$ cat config.mk
export PLATFORM = asap7
export DESIGN_NAME = gate_bist
export DESIGN_NICKNAME = d
export VERILOG_FILES = /design/src/rtl/gate_bist.sv
export SDC_FILE = /design/constraint.sdc
export NUM_CORES = 1
export LEC_CHECK = 0
export ABC_CLOCK_PERIOD_IN_PS = 160
export BUFFER_PORTS_ARGS = -buffer_cell BUFx2_ASAP7_75t_R
export CAP_MARGIN = 20
export CORE_MARGIN = 1.2
export CORE_UTILIZATION = 50
export CORNER = BC
export DETAILED_ROUTE_END_ITERATION = 12
export PLACE_DENSITY_LB_ADDON = 0.3
export SLEW_MARGIN = 20
export SYNTH_ARGS = -nofsm -noshare
export SYNTH_HDL_FRONTEND = slang
export SYNTH_SLANG_ARGS = --single-unit
$ cat constraint.sdc
# times in ps, capacitances in fF
create_clock -name clk -period 160 [get_ports clk]
set_input_delay 24 -clock clk [delete_from_list [all_inputs] [get_ports clk]]
set_output_delay 24 -clock clk [all_outputs]
set_load 3 [all_outputs]
$ cat src/rtl/gate_bist.sv
// Clocked BIST sequencer for a two-input gate: drives the four input vectors, samples the gate and tallies mismatches against TRUTH.
// Optional build macro GATE_BIST_STOP_ON_FAIL_EN ends the run at the first mismatching sample.
module gate_bist #(
  parameter logic [3:0]  TRUTH  = 4'b1000,
  parameter int unsigned SETTLE = 1
) (
  input  logic       clk,
  input  logic       reset,
  input  logic       start,
  input  logic       gateOut,
  output logic       gateA,
  output logic       gateB,
  output logic       busy,
  output logic       done,
  output logic       allPassed,
  output logic [2:0] failCount,
  output logic [3:0] failMask
);

  typedef enum logic [1:0] {
    IDLE,
    RUN,
    DONE
  } state_e;

  localparam logic [3:0] SETTLE_C = 4'(SETTLE);

  state_e     state_q, state_d;
  logic [1:0] idx_q, idx_d;
  logic [3:0] cnt_q, cnt_d;
  logic [2:0] fail_count_q, fail_count_d;
  logic [3:0] fail_mask_q, fail_mask_d;
  logic       mismatch;

  always_comb begin
    // NOTE: every signal gets a default before the case so no path leaves it unassigned (no latch).
    state_d      = state_q;
    idx_d        = idx_q;
    cnt_d        = cnt_q;
    fail_count_d = fail_count_q;
    fail_mask_d  = fail_mask_q;
    mismatch     = 1'b0;

    case (state_q)
      IDLE, DONE: begin
        if (start) begin
          state_d      = RUN;
          idx_d        = 2'd0;
          cnt_d        = 4'd0;
          fail_count_d = 3'd0;
          fail_mask_d  = 4'd0;
        end
      end
      RUN: begin
        cnt_d = cnt_q + 4'd1;
        // The sample lands on the last edge of the hold window for this vector.
        if (cnt_q == SETTLE_C) begin
          mismatch = (gateOut != TRUTH[idx_q]);
          cnt_d    = 4'd0;
          idx_d    = idx_q + 2'd1;
          if (mismatch) begin
            fail_mask_d[idx_q] = 1'b1;
            fail_count_d       = fail_count_q + 3'd1;
          end
`ifdef GATE_BIST_STOP_ON_FAIL_EN
          if (mismatch || idx_q == 2'd3) state_d = DONE;
`else
          if (idx_q == 2'd3) state_d = DONE;
`endif
        end
      end
      default: state_d = IDLE;
    endcase
  end

  always_comb begin
    gateA     = 1'b0;
    gateB     = 1'b0;
    busy      = 1'b0;
    done      = 1'b0;
    allPassed = 1'b0;
    failCount = fail_count_q;
    failMask  = fail_mask_q;
    case (state_q)
      RUN: begin
        busy  = 1'b1;
        gateA = idx_q[1];
        gateB = idx_q[0];
      end
      DONE: begin
        done      = 1'b1;
        allPassed = (fail_count_q == 3'd0);
      end
      default: ;
    endcase
  end

  // NOTE: sequential state uses non-blocking assignments so every flop updates from pre-edge values.
  always_ff @(posedge clk) begin
    if (reset) begin
      state_q      <= IDLE;
      idx_q        <= 2'd0;
      cnt_q        <= 4'd0;
      fail_count_q <= 3'd0;
      fail_mask_q  <= 4'd0;
    end else begin
      state_q      <= state_d;
      idx_q        <= idx_d;
      cnt_q        <= cnt_d;
      fail_count_q <= fail_count_d;
      fail_mask_q  <= fail_mask_d;
    end
  end

endmodule
; ---- Word level (Yosys, flattened, before mapping)
; Cells that the tools add are included.
[totals]
register_bits = 15
inputBits = 4
word_cells = 55
[op_classes]
n_addsub = 3
order_cmp = 2
n_eq_ne = 9
n_mux = 26
n_bitwise = 1
reduce_logical = 9
[op_table]
columns = operator, n
row1 = two-way mux 4 bit, 4
row2 = case mux 4 bit (2 select lines), 2
row3 = two-way mux 2 bit, 5
row4 = two-way mux 3 bit, 3
row5 = != test 2 bit (second input constant), 4
row6 = case mux 2 bit (2 select lines), 2
row7 = two-way mux 1 bit, 7
row8 = case mux 3 bit (2 select lines), 1
row9 = AND reduction 3 bit, 2
row10 = adder 4 x 1 -> 4 bit (second input constant), 1
row11 = == test 2 bit (second input constant), 2
row12 = == test 4 x 1 -> 1 bit (second input constant), 1
row13 = bitwise OR 4 bit, 1
row14 = AND reduction 4 bit, 1
row15 = adder 3 x 1 -> 3 bit (second input constant), 1
row16 = logical NOT 3 bit, 1
row17 = < comparator 2 x 3 -> 1 bit (second input constant), 1
row18 = adder 2 x 1 -> 2 bit (second input constant), 1
row19 = binary-select mux 1 bit (select 2 bit), 1
row20 = demux 1 bit (select 2 bit), 1
row21 = == test 2 x 1 -> 1 bit (second input constant), 1
row22 = greater-or-equal comparator 2 x 1 -> 1 bit (second input constant), 1
row23 = logical NOT 2 bit, 1
row24 = AND reduction 2 bit, 1
row25 = 4 further kinds, 4

; ---- Longest topological paths before layout
; Gate-level depths: netlist (run 1).
[logic_depth]
depth_word = 8
depth_mapped = 7
mapped_depth_nobuf = 6

; ---- Worst setup path after synthesis (run 1)
; Ideal clock, no wire load.
[synth_timing]
kind = flip-flop to flip-flop
startpoint = reg state_q[0]
endpoint = reg fail_count_q[1] (netlist: failCount[1])
setup_ps = 15.4
t_arrival_ps = 146.8
t_required_ps = 144.6
slack_ps = -2.2
stages_incl_launch_ff = 8
period_less_slack_ps = 162.2
path_cell_list = DFFHQNx1 -> BUFx6f -> INVx8 -> NAND2x2 -> INVx5 -> AO211x2 -> AO21x1 -> AO32x1
[synth_via]
elab_chain_cells = 4
[synth_rtl]
columns = item, line_no
row1 = "start, declared", 28  ; state_e state_q, state_d;
row2 = "start signal, assigned", 107  ; state_q <= state_d;
row3 = == test 2 bit / logical NOT 2 bit (equally long branches), 44  ; case (state_q)
row4 = OR reduction 2 bit, 44
row5 = != test 2 bit (no source line) / nonzero test 2 bit (equally long branches), -
row6 = AND reduction 4 bit (no source line), -
row7 = "end signal, assigned", 110  ; fail_count_q <= fail_count_d;
row8 = "end, declared", 31  ; logic [2:0] fail_count_q, fail_count_d;
; Several ways; a longest one is shown, not always the timed one.
; A chain may end at the register's enable or synchronous reset.

; ---- Worst setup path in the final report (run 1)
[layout_timing]
startpoint = reg state_q[1]
endpoint = reg fail_count_q[0] (netlist: failCount[0])
; Same word-level chain as after synthesis.

==> summary by stage, run 1 <==
Outcome
The flow ran to the end, but the final reports show violations. The checks that failed: negative setup slack.

Logic synthesis
For this run, the number of Yosys warnings is 1. The instance count of the mapped netlist is roughly 100. The cell area that synthesis handed to floorplanning was about 12 sq um. The net count after synthesis is ~110.

Sequential cells were found to cover a little over a third of the synthesized design area. The mean post-synth cell area is roughly 0.12 sq um. The cell accounting for the most synthesized area is DFFHQNx1.

After synthesis, the largest area contributor takes up about a third of total cell area. Yosys attributes the largest share of cell area to DFFHQNx1 (35%), AOI21x1 (7.5%), INVx1 (6.0%). The register bit total from synthesis is 15.

The netlist uses 26 different library cells.

Drt
Detailed routing inserted a total of between 1k and 1.5k vias. The post-route DRC violation count is 0. The average via count per standard cell is slightly above 6. The pre-antenna-repair detailed-routing pass consisted of 2 iterations.

The first routing iteration left 26 violations. The detailed-route wire length is approximately 270 microns. The number of nets with antenna violations after detailed routing is 0. The final routed wire length divided by cell count is between 1.5 and 2 microns.

Timing
The number of pins exceeding their max-slew limit in the final report is 0. The minimum period implied by the final worst setup slack is between 150 and 200 ps. For the pin with the worst max-slew slack, the measured transition is ~45 ps. The worst-case setup margin in the final layout is -13.7 ps.

The tightest hold path in the finished design has a slack of between 5 and 6 ps. Setup repair after global routing could not meet its margin everywhere. The tightest slew margin relative to the limit is 86.0%. Setup violations remaining at the end of the flow were counted as 15. The final worst-path cycle share is 109%. The number of hold violations in the final report is 0.

Across the routed clock network, the largest skew measured is 2.35 ps. Timing would allow up to 5.76 GHz.

Pwr
The switching fraction of total power is 29.2%. The leakage power is roughly 12 nW. The clock share of power is about 29%. The sequential share of power is ~39%. The cell internal power dissipation is 285 uW. The analysis attributes to net switching a power of around 120 uW. The final total power is approximately 400 uW. For this design the ratio of total power to cell area is around 23,000 nW/um^2. The largest vdd supply drop is approximately 9.5 mV.

The part of the power in combinational logic is 32.4%.

Setup path
The type of origin of the critical path is a flip-flop. At the worst endpoint, the required time is between 150 and 200 ps. In this design, the stage delay of the slowest critical-path cell is roughly 41 ps.

The element type at the critical path end is a flip-flop. The critical path contains buffers and inverters numbering 3 combined. Grouping stages by cell kind, the critical path spends the most delay in simple AND/OR/NAND/NOR gates.

The cell that appears most often on the critical path is BUFx6f. The critical path goes through BUFx6f, BUFx6f, BUFx6f, AND4x1, AO211x2, AND3x1, AO21x1. By startpoint and endpoint, the worst setup path is classified as reg2reg. The slowest stage of the critical path belongs to the cell DFFHQNx1.

The data arrival time at the worst-slack endpoint is 201 ps. The largest fanout of any net on the critical path is 5.

Global routing
The M3 routing resource usage after global routing is approximately 15%. M3 is the most crowded layer. The M2 usage in global routing is between 10% and 20%. The overall track demand over capacity in global routing is 6.96%.

The leftover overflow at the end of global routing is 0. Entering global routing, the biggest net connects 10 pins. The M4 usage is between 2 and 2.5%. The via count of the first global-routing pass is roughly 1.1k. The first global-routing pass estimated 460 microns of wire.

Place
The standard cell area after detailed placement is between 15 and 20 sq um. Buffers placed on the I/O ports in this run total 15. The placer's final routability congestion estimate is 0.455.

The total half-perimeter wirelength after legalization and detailed placement is 195 microns.

CTS
The number of clock sinks is 15. Buffers inserted during clock tree synthesis total 3. The clock latency reported for the late side of the worst-skew pair is between 30 and 40 ps.

The number of buffers between clock root and the deepest sink is 2. The tree is rooted in a BUFx2. The clock tree from TritonCTS is built. Clock-pin slew was measured on the worst setup and hold paths at approximately 20 ps.

The total number of H-tree levels is 1.

Layout
The layout-stage area growth over the synthesis result is 38.4%. The antenna diode count is 0. The final-stage net count is about 140. Cells with a size suffix above 1 make up 42.8% of the layout. The top cell types in the final layout, fill and taps aside, are INVx1 (15), DFFHQNx1 (15), BUFx3 (15), BUFx2 (14), BUFx6f (9). After routing the design area is ~17 sq um. The number of fill cells in the layout is 113.

Die
The row count is 17. The initial utilization of the core area, before any placement, comes to 55.3%. The die extent in y is between 7 and 8 microns.

The total die area is approximately 55 sq um. The x dimension of the die is ~7.4 microns. The core region is approximately 23 sq um. 16 I/O pins were placed.

Worst hold path
The path class of the lowest-slack min-delay path is in2reg.

Run
The reported max-cap violation count is 0.
worst register-to-register path: stages (launching register included):
cell and delay [ps]:
DFFHQNx1 41, BUFx6f 15, BUFx6f 14, BUFx6f 14, AND4x1 27, AO211x2 26
AND3x1 20, AO21x1 12
routing by layer:
| metal | wire [microns] | part of all wire, % | up-vias |
|---|---|---|---|
| M2 | 101 | 37 | 578 |
| M6 | 0 | 0 | 0 |
| M7 | 0 | 0 | - |
| M4 | 20 | 7.3 | 14 |
| M3 | 142 | 52 | 55 |
| M5 | 9 | 3.3 | 0 |
| M1 | - | - | 422 |
stage by stage:
| step | setup slack (ps) | utilization [%] | instances | TNS [ps] |
|---|---|---|---|---|
| after floorplan | -1.52 | - | 102 | -6.07 |
| after global placement | -2.52 | 67.4 | 158 | -10.1 |
| after detailed placement | -6.26 | 67.4 | 158 | -25.6 |
| after CTS | -13.1 | 76.5 | 172 | -102 |
| after global routing | -19.7 | 76.6 | 172 | -202 |
| final | -13.7 | 76.6 | 172 | -119 |
Yosys cell counts:
library cell and n:
OR4x1 3, INVx1 17, BUFx6f 2, OR3x1 8, AO221x1 3, OA21x2 4, AND2x2 3, NAND2x2 1
AND4x1 4, NOR2x1 7, NAND2x1 1, XNOR2x2 1, AND3x1 6, BUFx2 2, INVx5 1, BUFx3 1
AO32x1 1, AOI221x1 1, AO21x1 5, INVx8 1, OAI21x1 2, OR2x2 3, DFFHQNx1 15, AOI21x1 8
AO211x2 1, OA211x2 1
layout make-up:
type,instances,area (sq um),area share (%)
multi-input combinational,64,6.88,39.8
tap,34,0.991,5.74
timing repair buffer,36,3.54,20.5
sequential,15,4.37,25.3
inverter,19,1.04,5.99
clock buffer,4,0.452,2.62
repair_timing:
action / in CTS / in global routing
setup endpoints to repair: 11 / 16
hold buffers: 0 / 0
gates cloned: 1 / 0
setup buffers: 9 / 0
pin swaps: 9 / 5
gates resized for setup: 19 / 1
cell families (layout without fill, tap and decap cells):
family / count (synthesis) / after routing / synth area share, %
compound gates: 26 / 27 / 25.0
flops: 15 / 15 / 35.0
buf+inv: 24 / 59 / 12.1
simple gates: 36 / 36 / 26.5
xor+xnor: 1 / 1 / 1.29
path summary, 6_finish.rpt:
path,slack (ps),cells after the start,to,startpoint
max,-14,7,failCount[0],state_q[1]
min,6,2,cnt_q[1],reset
max reg2reg,-14,7,failCount[0],state_q[1]
min reg2reg,37,1,failMask[0],failMask[0]
sequential cells by signal (all words and copies together) (netlist names):
register   flops
cnt_q          4
failMask       4
failCount      3
idx_q          2
state_q        2
power groups by stage:
| stage | Combinational [mW] | Sequential, mW | Clock (mW) |
|---|---|---|---|
| after floorplan | 0.0783 | 0.162 | 0 |
| after global placement | 0.101 | 0.162 | 0 |
| after detailed placement | 0.101 | 0.162 | 0 |
| after CTS | 0.129 | 0.156 | 0.118 |
| after global routing | 0.136 | 0.157 | 0.123 |
| final | 0.131 | 0.157 | 0.116 |
(Power assumes the default switching activity.)
==> inputs of run 2 (changes only) <==
Settings changed: CAP_MARGIN 20 to unset, SETUP_SLACK_MARGIN set to 5.0.
==> summary by stage, run 2 (synthesis gave the netlist of run 1 again) <==
Drt
The number of nets with antenna violations after detailed routing is 0 (unchanged). The final routed wire length divided by cell count is 1.70 microns (+7.4%). The post-route DRC violation count was 0 (unchanged). The detailed-route wire length is 305 microns (+12%). The overall via count from detail_route is 1,101 (+3.0%). The average via count per standard cell was 6.15 (-1.0%). The first-pass iteration count of the detailed router is 3 (+1).

The initial detailed-routing violation count is 23 (-12%).

Die
The effective utilization at floorplan is 55.3% (unchanged). The total die area is 54.7 sq um (unchanged). The count of pins on the block boundary came to 16 (unchanged). The die extent in y is 7.40 microns (unchanged). The placeable core area is 22.6 sq um (unchanged). The x dimension of the die is 7.40 microns (unchanged). The row count is 17 (unchanged).

Timing
The number of hold violations in the final report is 0 (unchanged). The number of pins exceeding their max-slew limit in the final report is 0 (unchanged). The minimum period implied by the final worst setup slack is 176 ps (+1.83 ps). The worst-case setup margin in the final layout is -15.5 ps (-1.83 ps). The final worst-path cycle share was 110% (+1.1 points). The achievable frequency is 5.70 GHz (-1.0%). The tightest slew margin relative to the limit was 86.2% (+0.24 points). The final setup violation count is 18 (+3). The actual slew at the worst max-slew pin was 44.1 ps (-0.760 ps). The worst setup skew after layout came to 2.24 ps (-0.115 ps). The final hold slack is 6.03 ps (+0.134 ps). Setup repair after global routing could not meet its margin everywhere.

Global routing
The via count of the first global-routing pass is 1,075 (+1.7%). The leftover overflow at the end of global routing is 0 (unchanged). The overall track demand over capacity in global routing came to 7.17% (+0.21 points). The maximum number of pins on one net before global-route repair was 10 (unchanged). The first-pass GRT wire length is 477 microns (+3.7%).

Setup path
The data arrival time at the worst-slack endpoint is 152 ps (-49 ps). The required time at the worst-slack endpoint came to 136 ps (-51 ps). The delay of the slowest cell on the worst path was 40 ps (about the same). The element type at the critical path end is an output pin. The startpoint identified for the worst register-to-register timing path is state_q[0]. The worst-case reg-to-reg path depth came to 7 (unchanged). The critical path is of the reg2out type. The most critical setup path has its startpoint at state_q[1]. The largest fanout of any net on the critical path is 4 (-1). The type of origin of the critical path is a flip-flop. The worst-case register-to-register setup slack is -11 ps (+3 ps). The critical-path cell with the highest stage delay is DFFHQNx1. The endpoint identified for the worst register-to-register timing path is failMask[2].

The signal on the critical path passes through BUFx6f, INVx4, AND2x4, AND4x1, BUFx3.

CTS
The number of buffers between clock root and the deepest sink is 2 (unchanged). The clock tree root buffer cell is BUFx2. TritonCTS built the clock tree. The number of buffers created by CTS is 3 (unchanged).

The hold buffer count at cts was 0 (unchanged). The clock latency reported for the late side of the worst-skew pair came to 32 ps (about the same). The clock-pin slew on the worst setup and hold paths was 20 ps (about the same). The number of clock sinks is 15 (unchanged).

The total number of H-tree levels was 1 (unchanged).

Pwr
The power density normalized to cell area came to 21,100 nW/um^2 (-9.4%). The leakage power is 12.6 nW (+7.4%). The cell internal power dissipation is 258 uW (-9.6%). The part of the power in combinational logic is 37.4% (+5.0 points). The sequential share of power was 41.5% (+2.7 points). The switching fraction of total power is 31.8% (+2.6 points). The clock share of power is 21.1% (-7.6 points). The switching power total is 120 uW (+2.1%). The largest vdd supply drop is 8.25 mV (-13%).

Place
The placer's final routability congestion estimate is 0.455 (about the same). The pre-CTS setup slack is -6.08 ps (+0.173 ps). The port buffer count is 15 (unchanged). The cell count after placement was 157 (-0.63%).

The total half-perimeter wirelength after legalization and detailed placement is 189 microns (-2.6%).

Layout
The non-filler instance count after layout was 179 (+4.1%). In the layout the commonest cells are BUFx3 (21), BUFx2 (15), INVx1 (14), DFFHQNx1 (14), BUFx6f (10). The number of fill cells in the layout is 91 (-19%). The footprint of the flip-flops and latches is 4.39 sq um (+0.33%). The leading cell type in the layout, fill and taps excluded is BUFx3. The fraction of final layout cells with drive strength greater than 1 is 46.9% (+4.1 points). The footprint of the multi-input gates came to 6.94 sq um (+0.85%). The utilization after layout was 79.3% (+2.7 points).

From synthesis to final layout, the design area changed by 43.3%. The antenna diode count was 0 (unchanged). The final-stage net count was 150 (+4.9%).

Worst hold path
The start point of the worst min-delay path is reset. The path with the worst hold slack has its endpoint at cnt_q[1]. The number of stages on the worst hold path is 2 (unchanged). In this run the worst hold path is classified as in2reg.

Outcome
The checks that failed: negative setup slack. The flow ran to the end, but the final reports show violations.

Run
The reported max-cap violation count came to 0 (unchanged).
## run 2: critical path, delay by kind of cell (launching register included)
kind	cells	cell delay [ps]
and+or+nand+nor	2	38
buffers and inverters	3	39
DFF	1	40
## run 2: layout make-up
type | instances | area share (%)
clock buffers | 4 | 1.63
inverters | 19 | 5.95
repair buffers | 43 | 23.6
flip-flops and latches | 15 | 24.5
multi-input cells | 64 | 38.8
well taps | 34 | 5.54
## run 2: through the flow
step                cell area [sq um]  setup TNS, ps  power, mW
floorplan                        12.5          -5.71      0.240
global placement                 15.1          -7.70      0.259
detailed placement               15.1          -14.6      0.260
CTS                              17.4          -73.0      0.369
global route                     17.9           -192      0.388
finish                           17.9           -112      0.378
## run 2: what timing repair did
item / in CTS / in global routing
cloned: 1 / 0
endpoints found under the hold margin: 0 / 0
setup endpoints to repair: 12 / 20
setup buffers: 12 / 6
gates resized for setup: 24 / 1
pin swaps: 12 / 8
## run 2: power by group through the flow
stage	combinational [mW]	clock, mW	sequential [mW]
CTS	0.131	0.0807	0.157
finish	0.141	0.0800	0.157
global route	0.146	0.0852	0.157
detailed placement	0.0963	0	0.164
floorplan	0.0782	0	0.162
global placement	0.0955	0	0.163
## run 2: worst max path at each step
stage,slack (ps),cells past startpoint,end
6_report,-16,5,allPassed
5_1_grt,-20,5,allPassed
4_1_cts,-13,5,allPassed
3_5_place_dp,-6,5,failCount[1]
3_3_place_gp,-4,5,failCount[1]
2_1_floorplan,-1,7,failMask[1]
## run 2: metal layers
metal / vias to the layer above / track usage [%] / routed length [microns] / part of all wire [%]
M7: - / 0 / 0 / 0
M6: 0 / 0 / 0 / 0
M5: 0 / 3.19 / 17 / 5.6
M4: 16 / 1.83 / 22 / 7.2
M3: 62 / 15.9 / 162 / 53
M2: 587 / 13.8 / 101 / 33
M1: 436 / - / - / -
==> inputs of run 3 (changes only) <==
Settings changed: ABC_AREA set to 1, CORE_UTILIZATION 50 to 51.
==> summary by stage, run 3 <==
Setup path
The critical path in this run is classified as reg2out. The data arrival time at the worst-slack endpoint was 142 ps (-9 ps). The worst setup path is launched from a flip-flop.

The required time at the worst-slack endpoint came to 136 ps (about the same). The worst-case reg-to-reg path depth is 8 (+1). The largest fanout of any net on the critical path is 3 (-1). The element type at the critical path end is an output pin.

Outcome
The checks that failed: negative setup slack. The flow ran to the end, but the final reports show violations.

Pwr
The switching fraction of total power is 35.9% (+4.2 points). The sequential share of power is 40.4% (-1.1 points). The leakage power is 13.3 nW (+5.4%). The cell internal power dissipation came to 261 uW (+1.0%). The largest vdd supply drop is 8.69 mV (+5.3%). The part of the power in combinational logic is 40.3% (+2.9 points).

The power density normalized to cell area is 20,500 nW/um^2 (-3.2%). The switching power total came to 146 uW (+22%). The clock share of power is 19.3% (-1.8 points).

Logic synthesis
The top cell type's share of synthesized area came to 29.6% (-5.4 points). Sorting the synthesized cells by area gives the leading types as DFFHQNx1 (30%), AOI21x1 (10%), NAND3x1 (8.7%). The mean post-synth cell area is 0.125 sq um (+2.3%). The cell accounting for the most synthesized area is DFFHQNx1. The register bit total from synthesis is 15 (unchanged). The number of distinct standard cells referenced by the synthesized netlist is 23 (-12%). The instance count of the mapped netlist is 118 (+16%). The post-synthesis instance area is 14.8 sq um (+18%). The part of the Yosys area used for sequential elements was 29.6% (-5.4 points).

The net count after synthesis came to 122 (+15%). The most used flip-flop cell after synthesis is DFFHQNx1. The proportion of register bits with asynchronous set or reset after synthesis was 0% (unchanged). By count the netlist is led by INVx1 (17), DFFHQNx1 (15), AOI21x1 (13).

INVx1 is the most common cell in the netlist. The warning count from the yosys run was 1 (unchanged).

Drt
The overall via count from detail_route is 1,079 (-2.0%). The final routed wire length divided by cell count is 1.32 microns (-23%). The average via count per standard cell is 5.59 (-9.1%). The number of nets with antenna violations after detailed routing is 0 (unchanged).

The initial detailed-routing violation count came to 12 (-48%). The detailed-route wire length is 254 microns (-17%). The first-pass iteration count of the detailed router was 2 (-1). The post-route DRC violation count was 0 (unchanged).

Timing
The number of pins exceeding their max-slew limit in the final report is 0 (unchanged). The minimum period implied by the final worst setup slack is 166 ps (-9.15 ps). The final worst-path cycle share was 104% (-5.7 points).

The worst setup skew after layout is 2.28 ps (+0.0420 ps). The final setup violation count came to 4 (-14). The tightest slew margin relative to the limit is 85.2% (-1.0 points). Setup repair after global routing could not meet its margin everywhere. The actual slew at the worst max-slew pin was 47.4 ps (+3.29 ps). The worst-case setup margin in the final layout was -6.40 ps (+9.15 ps). The final hold slack came to 13.8 ps (+7.81 ps).

The achievable frequency is 6.01 GHz (+5.5%). The number of hold violations in the final report is 0 (unchanged).

Global routing
The overall track demand over capacity in global routing was 5.56% (-1.6 points). The maximum number of pins on one net before global-route repair is 9 (-1). The first-pass GRT wire length came to 438 microns (-8.2%). The leftover overflow at the end of global routing is 0 (unchanged). The via count of the first global-routing pass is 1,061 (-1.3%).

Die
The row count came to 19 (+2). The placeable core area was 27.1 sq um (+20%). The effective utilization at floorplan came to 54.4% (-0.93 points).

The die extent in y was 7.78 microns (+5.2%). The count of pins on the block boundary is 16 (unchanged). The total die area is 60.5 sq um (+11%). The x dimension of the die was 7.78 microns (+5.2%).

Layout
The summed area of non-filler cells in the final layout is 19.9 sq um (+11%). The footprint of the multi-input gates was 9.46 sq um (+36%). The final-stage net count is 160 (+6.7%). The antenna diode count is 0 (unchanged). The utilization after layout came to 73.3% (-6.1 points). The library cell used most frequently in the layout, excluding fill and tap cells, is BUFx3.

The number of fill cells in the layout is 133 (+46%). The fraction of final layout cells with drive strength greater than 1 was 46.5% (-0.44 points). Compared with the post-synthesis result, the final layout area differs by 34.6%. The footprint of the flip-flops and latches is 4.40 sq um (+0.33%). The library cells used most frequently in the layout, excluding fill and tap cells, are BUFx3 (18), INVx1 (16), BUFx2 (14), AOI21x1 (13), DFFHQNx1 (13).

CTS
TritonCTS built the clock tree. The total number of H-tree levels is 1 (unchanged). The number of buffers between clock root and the deepest sink is 2 (unchanged). The number of buffers created by CTS was 3 (unchanged).

The root buffer cell chosen for the clock tree is BUFx2. The clock-pin slew on the worst setup and hold paths was 20 ps (about the same). The number of clock sinks was 15 (unchanged). The clock latency reported for the late side of the worst-skew pair is 32 ps (about the same).

Place
The placer's final routability congestion estimate is 0.472 (+3.8%). The port buffer count came to 15 (unchanged). The total half-perimeter wirelength after legalization and detailed placement was 203 microns (+7.2%). The standard cell area after detailed placement is 17.8 sq um (+18%).

Worst hold path
The number of stages on the worst hold path is 4 (+2). The path class of the lowest-slack min-delay path is in2reg.

Run
The reported max-cap violation count was 0 (unchanged).
[run 3: cell types whose count changed after synthesis, moves of 4 or more]
cell	delta
NAND3x1	+8
OR3x1	-8
NAND2x1	+7
OAI21x1	+7
AND3x1	-5
AOI21x1	+5
NOR2x1	+5
AND4x1	-4
NOR2x2	+4
[run 3: critical path, cell delays in order, from the launching register on]
cell	delay [ps]
DFFHQNx2	50
BUFx3	20
NOR2x2	8
AND3x1	17
BUFx3	15
[run 3: worst paths after layout]
kind	end	from	slack [ps]
max reg2reg	idx_q[0]	state_q[0]	0.2
min reg2reg	failMask[0]	failMask[0]	36
min	idx_q[1]	reset	14
max	allPassed	state_q[1]	-6
[run 3: logic make-up after synthesis]
| kind of cell | Yosys count | synth area share [%] |
|---|---|---|
| AND/OR/NAND/NOR | 47 | 36.2 |
| AO/OA/AOI/OAI | 32 | 24.5 |
| flip-flops | 15 | 29.6 |
| buffers and inverters | 24 | 9.67 |
[run 3: final cells by class]
type	count	share of cell area [%]
well taps	38	5.57
clock buffers	4	1.47
repair buffers	37	18.2
flip-flops and latches	15	22.1
multi-input cells	79	47.6
inverters	20	5.06
[run 3: power groups by stage]
stage	Combinational [mW]	Sequential, mW	Clock, mW
final	0.164	0.164	0.0785
after global routing	0.171	0.165	0.0841
after CTS	0.154	0.164	0.0806
after detailed placement	0.132	0.171	0
after global placement	0.131	0.170	0
after floorplan	0.111	0.167	0
[run 3: stage by stage]
stage | cells | setup TNS, ps | power (mW) | setup WS (ps)
2_1_floorplan | 118 | 0 | 0.278 | 1.10
3_3_place_gp | 180 | 0 | 0.301 | 3.19
3_5_place_dp | 180 | -0.379 | 0.303 | -0.379
4_1_cts | 191 | -12.4 | 0.398 | -8.76
5_1_grt | 193 | -59.4 | 0.420 | -10.8
6_report | 193 | -11.2 | 0.407 | -6.40
[run 3: routing by layer]
metal  global-route usage (%)  routed length [microns]
M7                          0                        0
M6                          0                        0
M5                       1.99                        9
M4                       2.08                       23
M3                       10.9                      124
M2                       12.1                       96
[run 3: repair_timing]
action / in CTS / in global routing
setup buffers: 7 / 2
endpoints found under the setup margin: 13 / 15
pin swaps: 11 / 9
gates resized for setup: 14 / 10
hold buffers: 0 / 0
